$ cat config.mk
export PLATFORM = ihp-sg13g2
export DESIGN_NAME = tick_bcd_counter_flat
export DESIGN_NICKNAME = d
export VERILOG_FILES = /design/src/rtl/tick_bcd_pkg.sv /design/src/rtl/tick_bcd_counter_if.sv /design/src/rtl/bcd_digit.sv /design/src/rtl/tick_bcd_counter.sv /design/src/flat_wrapper.sv
export SDC_FILE = /design/constraint.sdc
export NUM_CORES = 1
export LEC_CHECK = 0
export ABC_AREA = 1
export BUFFER_PORTS_ARGS = -buffer_cell sg13g2_buf_4
export CORE_MARGIN = 20
export CORE_UTILIZATION = 50
export DETAILED_ROUTE_END_ITERATION = 8
export GPL_ROUTABILITY_DRIVEN = 0
export PLACE_DENSITY = 0.81
export REMOVE_ABC_BUFFERS = 1
export SYNTH_ARGS = -nofsm -noshare
export SYNTH_HDL_FRONTEND = slang
export SYNTH_SLANG_ARGS = --single-unit
$ cat constraint.sdc
create_clock -name clk -period 1 [get_ports clk]
set_clock_uncertainty 0.1 [all_clocks]
set_input_delay 0.15 -clock clk [delete_from_list [all_inputs] [get_ports clk]]
set_output_delay 0.15 -clock clk [all_outputs]
set_load 0.005 [all_outputs]
$ cat src/rtl/tick_bcd_pkg.sv
// Shared BCD constants and the load-digit clamp used by the tick-driven BCD counter.
package tick_bcd_pkg;

  localparam int          BCD_W    = 4;
  localparam logic [3:0]  BCD_MAX  = 4'd9;
  localparam logic [3:0]  BCD_ZERO = 4'd0;

  // Codes A..F on a load are forced to 9 so the register never holds an illegal digit.
  function automatic logic [BCD_W-1:0] bcd_clamp(input logic [BCD_W-1:0] d);
    return (d > BCD_MAX) ? BCD_MAX : d;
  endfunction

endpackage

$ cat src/rtl/tick_bcd_counter_if.sv
// Control/data bundle between the counter and its driver (master) / the counter itself (slave).
interface tick_bcd_counter_if
  import tick_bcd_pkg::*;
#(
  parameter int DIGITS = 4
);
  logic                      tick_in;
  logic                      en;
  logic                      up_dn;
  logic                      clr;
  logic                      load;
  logic [BCD_W*DIGITS-1:0]   load_val;
  logic [BCD_W*DIGITS-1:0]   bcd_out;
  logic                      carry;
  logic                      step;

  modport master (
    output tick_in, en, up_dn, clr, load, load_val,
    input  bcd_out, carry, step
  );

  modport slave (
    input  tick_in, en, up_dn, clr, load, load_val,
    output bcd_out, carry, step
  );
endinterface

$ cat src/rtl/bcd_digit.sv
// One combinational BCD digit: increment/decrement with ripple carry and borrow out.
module bcd_digit
  import tick_bcd_pkg::*;
(
  input  logic             inc_i,
  input  logic             dec_i,
  input  logic [BCD_W-1:0] value_i,
  output logic [BCD_W-1:0] value_o,
  output logic             carry_o,
  output logic             borrow_o
);

  assign carry_o  = inc_i & (value_i == BCD_MAX);
  assign borrow_o = dec_i & (value_i == BCD_ZERO);

  always_comb begin
    value_o = value_i;
    if (inc_i) begin
      value_o = carry_o ? BCD_ZERO : value_i + 4'd1;
    end else if (dec_i) begin
      value_o = borrow_o ? BCD_MAX : value_i - 4'd1;
    end
  end

endmodule

$ cat src/rtl/tick_bcd_counter.sv
// Multi-digit BCD up/down counter stepped by rising edges of an asynchronous divided clock.
// Define TICK_BCD_SATURATE_EN to hold at the range limits instead of wrapping.
module tick_bcd_counter
  import tick_bcd_pkg::*;
#(
  parameter int DIGITS      = 4,
  parameter int SYNC_STAGES = 2
)(
  input  logic                  clk,
  input  logic                  rst_n,
  tick_bcd_counter_if.slave     bus
);

  localparam int CNT_W = BCD_W * DIGITS;

  logic [SYNC_STAGES-1:0] sync_q;
  logic                   hist_q;
  logic                   step_q;
  logic [CNT_W-1:0]       cnt_q, cnt_d;
  logic                   carry_q, carry_d;

  logic [CNT_W-1:0]       cnt_nxt;
  logic [DIGITS:0]        inc_c;
  logic [DIGITS:0]        dec_c;
  logic                   wrap;

  // Digit 0 receives the unit step; each higher digit is driven by its neighbour's carry/borrow.
  assign inc_c[0] = bus.up_dn;
  assign dec_c[0] = ~bus.up_dn;

  genvar g;
  generate
    for (g = 0; g < DIGITS; g++) begin : g_digit
      bcd_digit u_digit (
        .inc_i    (inc_c[g]),
        .dec_i    (dec_c[g]),
        .value_i  (cnt_q[g*BCD_W +: BCD_W]),
        .value_o  (cnt_nxt[g*BCD_W +: BCD_W]),
        .carry_o  (inc_c[g+1]),
        .borrow_o (dec_c[g+1])
      );
    end
  endgenerate

  assign wrap = inc_c[DIGITS] | dec_c[DIGITS];

  always_comb begin
    cnt_d   = cnt_q;
    carry_d = 1'b0;
    if (bus.clr) begin
      cnt_d = '0;
    end else if (bus.load) begin
      for (int i = 0; i < DIGITS; i++) begin
        cnt_d[i*BCD_W +: BCD_W] = bcd_clamp(bus.load_val[i*BCD_W +: BCD_W]);
      end
    end else if (step_q && bus.en) begin
`ifdef TICK_BCD_SATURATE_EN
      cnt_d   = wrap ? cnt_q : cnt_nxt;
`else
      cnt_d   = cnt_nxt;
`endif
      carry_d = wrap;
    end
  end

  // Synchronizer -> history -> registered rising-edge pulse; counter consumes step one edge later.
  always_ff @(posedge clk or negedge rst_n) begin
    if (!rst_n) begin
      sync_q  <= '0;
      hist_q  <= 1'b0;
      step_q  <= 1'b0;
      cnt_q   <= '0;
      carry_q <= 1'b0;
    end else begin
      sync_q  <= {sync_q[SYNC_STAGES-2:0], bus.tick_in};
      hist_q  <= sync_q[SYNC_STAGES-1];
      step_q  <= sync_q[SYNC_STAGES-1] & ~hist_q;
      cnt_q   <= cnt_d;
      carry_q <= carry_d;
    end
  end

  assign bus.bcd_out = cnt_q;
  assign bus.carry   = carry_q;
  assign bus.step    = step_q;

endmodule
$ cat src/flat_wrapper.sv
// flat-port wrapper written by rule: the top's interface ports become plain ports
module tick_bcd_counter_flat import tick_bcd_pkg::*;
#(
  parameter int DIGITS      = 4,
  parameter int SYNC_STAGES = 2
)
  (clk, rst_n, bus_tick_in, bus_en, bus_up_dn, bus_clr, bus_load, bus_load_val, bus_bcd_out, bus_carry, bus_step);
  tick_bcd_counter_if #(.DIGITS(DIGITS)) bus_i ();
  input  logic clk;
  input  logic rst_n;
  input wire logic [$bits(bus_i.tick_in)-1:0] bus_tick_in;
  input wire logic [$bits(bus_i.en)-1:0] bus_en;
  input wire logic [$bits(bus_i.up_dn)-1:0] bus_up_dn;
  input wire logic [$bits(bus_i.clr)-1:0] bus_clr;
  input wire logic [$bits(bus_i.load)-1:0] bus_load;
  input wire logic [$bits(bus_i.load_val)-1:0] bus_load_val;
  output wire logic [$bits(bus_i.bcd_out)-1:0] bus_bcd_out;
  output wire logic [$bits(bus_i.carry)-1:0] bus_carry;
  output wire logic [$bits(bus_i.step)-1:0] bus_step;
  assign bus_i.tick_in = bus_tick_in;
  assign bus_i.en = bus_en;
  assign bus_i.up_dn = bus_up_dn;
  assign bus_i.clr = bus_clr;
  assign bus_i.load = bus_load;
  assign bus_i.load_val = bus_load_val;
  assign bus_bcd_out = bus_i.bcd_out;
  assign bus_carry = bus_i.carry;
  assign bus_step = bus_i.step;
  tick_bcd_counter #(.DIGITS(DIGITS), .SYNC_STAGES(SYNC_STAGES)) u_core (.clk(clk), .rst_n(rst_n), .bus(bus_i));
endmodule
==> results of run 1 <==
flip-flops by register name (all words and copies together), names as in the netlist:
| register | cells |
|---|---|
| u_core.hist_q | 1 |
| u_core.bus.step | 1 |
| u_core.sync_q | 2 |
| u_core.bus.bcd_out | 16 |
| u_core.bus.carry | 1 |
power breakdown:
part	switching, W	internal [W]
logic	0.000446	0.000448
clock network	0.000204	0.000194
registers	0.0000554	0.00126
total	0.000706	0.00190
synth_stat cells, types with 4 or more instances:
| cell type | n | area, um^2 |
|---|---|---|
| nor3_1 | 7 | 63.5 |
| nand2b_1 | 8 | 72.6 |
| nor2b_1 | 4 | 36.3 |
| xnor2_1 | 8 | 116 |
| dfrbpq_1 | 21 | 1030 |
| nand3_1 | 15 | 136 |
| o21ai_1 | 16 | 145 |
| a21oi_1 | 20 | 181 |
| inv_1 | 26 | 142 |
| nor2_2 | 6 | 65.3 |
| nand2_1 | 51 | 370 |
| nor2_1 | 22 | 160 |
| a22oi_1 | 4 | 43.4 |
cell families (layout without fill, tap and decap cells):
kind of cell	count (synthesis)	after routing	synth area share, %
simple gates	125	125	37.2
compound gates	44	44	15.1
buf+inv	32	176	6.55
flops	21	21	36.4
xor+xnor	8	8	4.11
mux	1	1	0.642
through the flow:
| step | setup WS [ns] | total power [W] | cells | cell area, um^2 |
|---|---|---|---|---|
| after floorplan | -0.222 | 0.00169 | 228 | 2810 |
| after global placement | -0.198 | 0.00209 | 342 | 3970 |
| after global routing | -0.366 | 0.00276 | 375 | 4370 |
| after CTS | -0.194 | 0.00257 | 373 | 4290 |
| after detailed placement | -0.223 | 0.00211 | 342 | 3970 |
| final | -0.265 | 0.00261 | 375 | 4370 |
worst max-delay path, stage by stage, from the launching register on:
cell	delay (ns)
dfrbpq_2	0.20
nor2_2	0.08
nand3_1	0.13
nor2b_2	0.13
nand3_1	0.15
inv_2	0.05
nor2_2	0.06
nor2_2	0.12
nor2_1	0.06
a21oi_1	0.06
per-layer routing:
layer   vias to the layer above  part of all wire, %
Metal1                     1068                    -
Metal2                      897                   53
Metal3                       82                   41
Metal4                        3                  5.9
Metal5                        -                 0.44
path summary, 6_finish.rpt:
kind / start / endpoint / slack (ns) / cells after the start
setup / recovery: u_core.bus.bcd_out[1] / u_core.bus.bcd_out[13] / -0.27 / 9
hold / removal: rst_n / u_core.bus.bcd_out[9] / 0.06 / 1
setup reg to reg: u_core.bus.bcd_out[1] / u_core.bus.bcd_out[13] / -0.27 / 9
hold reg to reg: u_core.sync_q[1] / u_core.hist_q / 0.10 / 0
max in group asynchronous: rst_n / u_core.bus.bcd_out[1] / 0.53 / 2
min in group clk: bus_load_val[6] / u_core.bus.bcd_out[6] / 0.06 / 3
final cells by class:
cell class | instances | area [um^2] | area share (%)
multi-input cells | 178 | 1710 | 39.2
repair buffers | 139 | 1360 | 31.2
flip-flops and latches | 21 | 1040 | 23.7
inverters | 29 | 172 | 3.94
clock buffers | 5 | 72.6 | 1.66
clock inverters | 3 | 16.3 | 0.373
what timing repair did:
action	CTS	global route
hold buffers	1	0
setup buffers	24	6
pin swaps	21	15
hold endpoints to repair	1	0
gates resized for setup	14	19
setup endpoints to repair	16	17
==> impl_metrics.yaml, run 1 <==
detailed_routing:
  drt-metal2-wl_um: 3960
  wl_metal3_um: 3090
  vias: 2050
  initialDrtViolationCount: 130
  routed_wl_um: 7530
  ant_nets: 0
  drc_errors: 0
  dr_wl_metal4_um: 441
  wl_per_cell_um: 20.1
  firstDrtPassIters: 4
  via_per_inst: 5.47
timing:
  max_freq_mhz: 790
  hold_viol: 0
  drv_slew: 0
  fin_crit_sh_pct: 127
  fin_ws_ns: -0.265
  relSlewSlack_pct: 92.4
  tightest_slew_ns: 0.190
  setup_tns_ns: -2.75
  finalSetupViolations: 15
  fin_crit_ns: 1.27
  rsz0062_at_grt: "yes"
  hold_ws_ns: 0.0552
  drv_fanout: 0
worst_setup_path:
  critPathRequiredTime_ns: 0.97
  arrival_ns: 1.23
  cp_max_fo: 6
  startpoint_type: "register"
  critical_path_class: "reg2reg"
  end_kind: "register"
yosys:
  synth_cell_type_count: 24
  postSynthCellCount: 231
  synth_area_mm2: 0.00283
  yosysWarnings: 1
  ys_seq_area_share_pct: 36.4
  ys_seq_elements: 21
  postSynthAreaPerCell_um2: 12.2
  synth_ff_type: "dfrbpq_1"
floorplanning:
  rows: 19
  die-area_mm2: 0.0133
  nWellTaps: 0
  start_util_pct: 52.6
  ios: 41
  die_w_um: 115
  core-area_mm2: 0.00538
  die_h_um: 115
global_routing:
  grt_use_metal3_pct: 11.7
  grtUsagemetal4_pct: 0
  grt_usage_pct: 8.02
  use_metal2_pct: 21.7
  antenna_found_initial: 0
  grt_pass1_wl_um: 11800
  grt_max_degree: 9
  grt_pass1_vias: 1984
  grt_busiest_layer: "Metal2"
  grt_overflow: 0
run_status:
  violations: "negative setup slack"
  status: "finished with violations"
pwr:
  p_per_area_mw_per_mm2: 596
  p_leak_nw: 97.6
  ir_drop_v: 0.00837
layout:
  layout-drive-gt1-share_pct: 26.4
  fillers: 231
  final_nets: 397
  mostFrequentLayoutCells: "buf_1 (87), buf_4 (46), nand2_1 (43), inv_1 (26), nor2_1 (20)"
  fin_util_pct: 81.3
  syn_to_final_growth_pct: 54.7
  diodes: 0
  final_common_cell: "buf_1"
clocking:
  clk_pin_slew_ns: 0.05
  cts-root-buf: "buf_4"
  clock_path_buffers: 2
  cts-buffers-inserted: 5
  clock-sinks: 21
  clock_latency_ns: 0.19
  cts_tree: "built"
  htree_levels: 2
flow_run:
  maxCapViolCount: 0
min_path:
  hp-class: "in2async"
placed_design:
  io_buffer_count: 40
  dp_hpwl_um: 5510
Power figures use the tool's default switching activity.
==> inputs of run 2 (changes only) <==
Settings changed: ABC_AREA 1 to unset, CORE_UTILIZATION 50 to 51.
==> run 2 against run 1 <==
The flow still finishes with violations (negative setup slack). Utilization is 0.44 points lower. Non-clock buffer count is 4 lower. Sequential share of layout area is 1.9 points lower. Wire length is 15% higher. Synthesized cell count is 2.2% higher. Final cell count is 3.5% lower. Worst setup slack worse by 0.21 ns.
==> impl_metrics.yaml, run 2 <==
detailed_routing:
  routed_wl_um: 8670
  initialDrtViolationCount: 192
  ant_nets: 0
  drc_errors: 0
  firstDrtPassIters: 4
  vias: 2209
  via_per_inst: 6.10
  wl_per_cell_um: 24.0
timing:
  tightest_slew_ns: 0.228
  fin_ws_ns: -0.474
  fin_crit_sh_pct: 147
  max_freq_mhz: 678
  drv_fanout: 0
  finalSetupViolations: 18
  relSlewSlack_pct: 90.9
  drv_slew: 0
  rsz0062_at_grt: "yes"
  setup_tns_ns: -6.32
  fin_crit_ns: 1.47
  hold_viol: 0
yosys:
  synth_area_leaders: "dfrbpq_1 (33%), o21ai_1 (9.9%), nor2_1 (5.1%)"
  postSynthCellCount: 236
  synthSimpleGateAreaFrac_pct: 30.7
  synth_comb_area_leader: "simple AND/OR/NAND/NOR gates"
  synth_cell_type_count: 30
  synth_xor_area_share_pct: 4.17
  postSynthAreaPerCell_um2: 13.3
  yosysMostFrequentCell: "o21ai_1"
  synth_area_mm2: 0.00313
  synth_commonest_cells: "o21ai_1 (34), nor2_1 (22), dfrbpq_1 (21), nand2_1 (16), a21oi_1 (15)"
  synth_ff_type: "dfrbpq_1"
  yosysWarnings: 1
  synth-compound-area-share_pct: 24.2
  yosys.area.top_type: "dfrbpq_1"
  synth.top_cell.area_share_pct: 32.9
  ys_seq_elements: 21
  ys_seq_area_share_pct: 32.9
  yosys-mux-area-fraction_pct: 1.16
layout:
  syn_to_final_growth_pct: 51.9
  mostFrequentLayoutCells: "buf_1 (52), buf_4 (50), o21ai_1 (34), buf_2 (23), nor2_1 (20)"
  final_common_cell: "buf_1"
  fin_util_pct: 80.9
  final_nets: 384
  layout-drive-gt1-share_pct: 29.8
  largest_register_ffs: 16
  diodes: 0
  fin_area_mm2: 0.00475
pwr:
  p_leak_nw: 112
  ir_drop_v: 0.00975
  p_per_area_mw_per_mm2: 508
clocking:
  clock_path_buffers: 2
  clock-sinks: 21
  cts-buffers-inserted: 5
  cts-root-buf: "buf_4"
  clock_latency_ns: 0.19
  clk_pin_slew_ns: 0.05
  htree_levels: 2
  cts_tree: "built"
floorplanning:
  die_h_um: 118
  die_w_um: 118
  nWellTaps: 0
  core-area_mm2: 0.00588
  rows: 20
  die-area_mm2: 0.0140
  start_util_pct: 53.2
  ios: 41
worst_setup_path:
  arrival_ns: 1.45
  end_kind: "register"
  critical_path_class: "reg2reg"
  critPathRequiredTime_ns: 0.98
  startpoint_type: "register"
  cp_max_fo: 4
run_status:
  status: "finished with violations"
  violations: "negative setup slack"
global_routing:
  grt_usage_pct: 7.99
  antenna_found_initial: 0
  grt_pass1_vias: 2054
  grt_max_degree: 9
  grt_overflow: 0
  grt_pass1_wl_um: 12800
placed_design:
  dp_hpwl_um: 6150
  placed_cell_area_mm2: 0.00410
  io_buffer_count: 40
min_path:
  hp-class: "in2reg"
flow_run:
  maxCapViolCount: 0
run 2: cell types whose count changed in the layout (fill, tap and decap cells not counted), moves of 8 or more:
| cell | before | now |
|---|---|---|
| buf_1 | 87 | 52 |
| nand2_1 | 43 | 14 |
| o21ai_1 | 16 | 34 |
| buf_2 | 8 | 23 |
| inv_1 | 26 | 13 |
| buf_8 | 2 | 13 |
| nand3_1 | 15 | 7 |
run 2: critical path: stages, from the launching register on:
cell and delay (ns):
dfrbpq_1 0.19, nand3b_1 0.20, or4_1 0.29, o21ai_1 0.20, a21o_2 0.19, and3_1 0.12, a21oi_1 0.06
run 2: logic make-up (layout without fill, tap and decap cells):
group / Yosys count / in the layout
simple gates: 104 / 104
compound gates: 73 / 73
flops: 21 / 21
buf+inv: 27 / 153
xor+xnor: 9 / 9
mux: 2 / 2
run 2: worst paths after layout:
path	to	start	slack (ns)	cells past startpoint
worst max-delay path	u_core.bus.bcd_out[13]	u_core.bus.bcd_out[2]	-0.47	6
worst min-delay path	u_core.bus.bcd_out[5]	bus_load_val[5]	0.03	3
worst max register to register	u_core.bus.bcd_out[13]	u_core.bus.bcd_out[2]	-0.47	6
worst min register to register	u_core.sync_q[1]	u_core.sync_q[0]	0.10	0
max in group asynchronous	u_core.bus.bcd_out[5]	rst_n	0.52	2
min in group asynchronous	u_core.bus.bcd_out[13]	rst_n	0.07	1
run 2: final cells by class:
type                            instances  area (um^2)
Multi-Input combinational cell        188         1970
Timing Repair Buffer                  135         1610
Fill cell                             252         1120
Sequential cell                        21         1040
Clock buffer                            5         72.6
Inverter                               10         54.4
Clock inverter                          3         16.3
run 2: timing repair:
| action | CTS | global route |
|---|---|---|
| pin swaps | 30 | 27 |
| endpoints found under the setup margin | 21 | 22 |
| hold buffers | 1 | 0 |
| endpoints found under the hold margin | 1 | 0 |
| setup buffers | 16 | 14 |
| resized for setup | 37 | 30 |
run 2: stage by stage:
stage	total power, W	cells	hold WS [ns]	setup WS (ns)
6_report	0.00242	362	0.0323	-0.474
5_1_grt	0.00252	362	0.0174	-0.552
4_1_cts	0.00233	354	0.0275	-0.350
3_5_place_dp	0.00185	330	0.0885	-0.432
3_3_place_gp	0.00184	330	0.0870	-0.403
2_1_floorplan	0.00153	219	0.0822	-0.552
run 2: power breakdown:
| group | internal (W) | total, W | switching [W] |
|---|---|---|---|
| clock | 0.000194 | 0.000405 | 0.000211 |
| sequential | 0.00121 | 0.00125 | 0.0000346 |
| combinational | 0.000418 | 0.000763 | 0.000345 |
run 2: routing by layer:
metal	GRT usage [%]	wire length [um]	vias up
Metal1	-	-	1114
Metal2	21.4	4400	997
Metal3	11.8	3630	96
Metal4	0	637	2
Metal5	0	1	-
==> inputs of run 3 (changes only) <==
Settings changed: GPL_TIMING_DRIVEN set to 0, SLEW_MARGIN set to 25.
==> run 3 against run 2 <==
The run still ends with negative setup slack unresolved. Hold slack gained 0.0056 ns. Wire length shrank 4.7%. Worst setup slack lost 0.024 ns. Global-route usage is essentially flat. Via count shrank 6.7%. Combinational power shrank 12%. Largest power group unchanged. Critical path depth grew 4. Die area is the same. Utilization shrank 6.1 points. Clock-buffer cell count is the same. First-iteration DRC count shrank 31%.
==> impl_metrics.yaml, run 3 (synthesized netlist as in run 2, its figures left out) <==
detailed_routing:
  via_per_inst: 6.26
  initialDrtViolationCount: 133
  vias: 2061
  ant_nets: 0
  firstDrtPassIters: 4
  routed_wl_um: 8270
  wl_per_cell_um: 25.1
  drc_errors: 0
clocking:
  clk_pin_slew_ns: 0.05
  htree_levels: 2
  clock_path_buffers: 2
  clock_latency_ns: 0.20
  cts_tree: "built"
  cts-buffers-inserted: 5
  cts-root-buf: "buf_4"
  clock-sinks: 21
worst_setup_path:
  r2r-start: "u_core.bus.bcd_out[2]"
  cp_max_fo: 6
  arrival_ns: 1.48
  critPathRequiredTime_ns: 0.98
  r2r_cells: 10
  end_kind: "register"
  reg2reg_slack_ns: -0.50
  startpoint_type: "register"
  critical_path_class: "reg2reg"
  r2r-end: "u_core.bus.bcd_out[15]"
pwr:
  p_per_area_mw_per_mm2: 531
  seqPwrFrac_pct: 53.9
  combPwrFrac_pct: 28.7
  ir_drop_v: 0.00636
  p_leak_nw: 129
  total_power_w: 0.00233
  swShare_pct: 24.4
  switching_power_w: 0.000569
  clkPwrFrac_pct: 17.3
  power.internal_w: 0.00177
min_path:
  min_path_cells: 3
  hp-class: "in2reg"
  holdPathEnd: "u_core.bus.bcd_out[5]"
  min_from: "bus_load_val[5]"
layout:
  fin_util_pct: 74.8
  largest_register_ffs: 16
  final_common_cell: "buf_4"
  fin_cells: 329
  layout-drive-gt1-share_pct: 28.0
  final_nets: 351
  mostFrequentLayoutCells: "buf_4 (45), buf_1 (35), o21ai_1 (34), nor2_1 (21)"
  fin_area_mm2: 0.00439
  syn_to_final_growth_pct: 40.4
  fillers: 265
  diodes: 0
timing:
  fin_ws_ns: -0.498
  rsz0062_at_grt: "yes"
  drv_fanout: 0
  fin_crit_sh_pct: 150
  tightest_slew_ns: 0.253
  finalSetupViolations: 16
  relSlewSlack_pct: 89.9
  fin_crit_ns: 1.50
  max_freq_mhz: 668
  hold_viol: 0
  drv_slew: 0
floorplanning:
  rows: 20
  ios: 41
  nWellTaps: 0
  start_util_pct: 53.2
  core-area_mm2: 0.00588
  die_h_um: 118
  die_w_um: 118
  die-area_mm2: 0.0140
run_status:
  status: "finished with violations"
  violations: "negative setup slack"
placed_design:
  dp_hpwl_um: 5600
  io_buffer_count: 40
  placed_cells: 287
  placed_cell_area_mm2: 0.00375
global_routing:
  grt_max_degree: 9
  grt_overflow: 0
  antenna_found_initial: 0
  grt_pass1_vias: 2010
  grt_usage_pct: 8.02
  grt_pass1_wl_um: 12700
flow_run:
  maxCapViolCount: 0
[run 3: critical path, stage by stage (launching register included)]
cell and delay [ns]:
dfrbpq_2 0.19, buf_8 0.07, nand3b_1 0.11, buf_1 0.10, or4_1 0.20, buf_8 0.10, buf_2 0.09, o21ai_1 0.10
o21ai_1 0.07, a221oi_1 0.16, o21ai_1 0.09
[run 3: what timing repair did]
item                                   4_1_cts  5_1_grt
gates resized for setup                     48       12
setup buffers                               34        4
endpoints found under the hold margin        1        0
hold buffers                                 1        0
pin swaps                                   29       15
setup endpoints to repair                   16       18
[run 3: area by class of cell]
class,instances,area (um^2),area share (%)
clock buffer,5,72.6,1.65
clock inverter,3,16.3,0.372
timing repair buffer,102,1260,28.7
sequential,21,1040,23.7
multi-input combinational,188,1950,44.3
inverter,10,54.4,1.24
[run 3: power groups by stage]
| stage | registers [W] | logic [W] | clock network (W) |
|---|---|---|---|
| floorplan | 0.00130 | 0.000232 | 0 |
| global placement | 0.00132 | 0.000418 | 0 |
| detailed placement | 0.00126 | 0.000531 | 0 |
| CTS | 0.00126 | 0.000638 | 0.000412 |
| global route | 0.00126 | 0.000720 | 0.000452 |
| finish | 0.00126 | 0.000670 | 0.000405 |
[run 3: metal layers]
| metal | routed length (um) | part of all wire [%] | track usage [%] |
|---|---|---|---|
| Metal2 | 4140 | 50 | 21.3 |
| Metal3 | 3590 | 43 | 11.8 |
| Metal4 | 535 | 6.5 | 0.308 |
| Metal5 | 0 | 0 | 0 |
[run 3: stage by stage]
step / setup slack, ns / setup TNS (ns) / hold WS (ns)
floorplan: -0.552 / -5.84 / 0.0822
global placement: -0.788 / -9.28 / 0.0851
detailed placement: -0.871 / -10.60 / 0.0865
CTS: -0.445 / -5.41 / 0.0346
global route: -0.574 / -7.09 / 0.0403
finish: -0.498 / -6.04 / 0.0379
[run 3: worst max path at each step]
| stage | from | to | slack, ns | cells after the start |
|---|---|---|---|---|
| final | u_core.bus.bcd_out[2] | u_core.bus.bcd_out[15] | -0.50 | 10 |
| after global routing | u_core.bus.bcd_out[2] | u_core.bus.bcd_out[12] | -0.57 | 9 |
| after CTS | u_core.bus.bcd_out[1] | u_core.bus.bcd_out[12] | -0.45 | 8 |
| after detailed placement | u_core.bus.bcd_out[0] | u_core.bus.bcd_out[12] | -0.87 | 9 |
| after global placement | u_core.bus.bcd_out[0] | u_core.bus.bcd_out[12] | -0.79 | 6 |
| after floorplan | u_core.bus.bcd_out[0] | u_core.bus.bcd_out[11] | -0.55 | 6 |
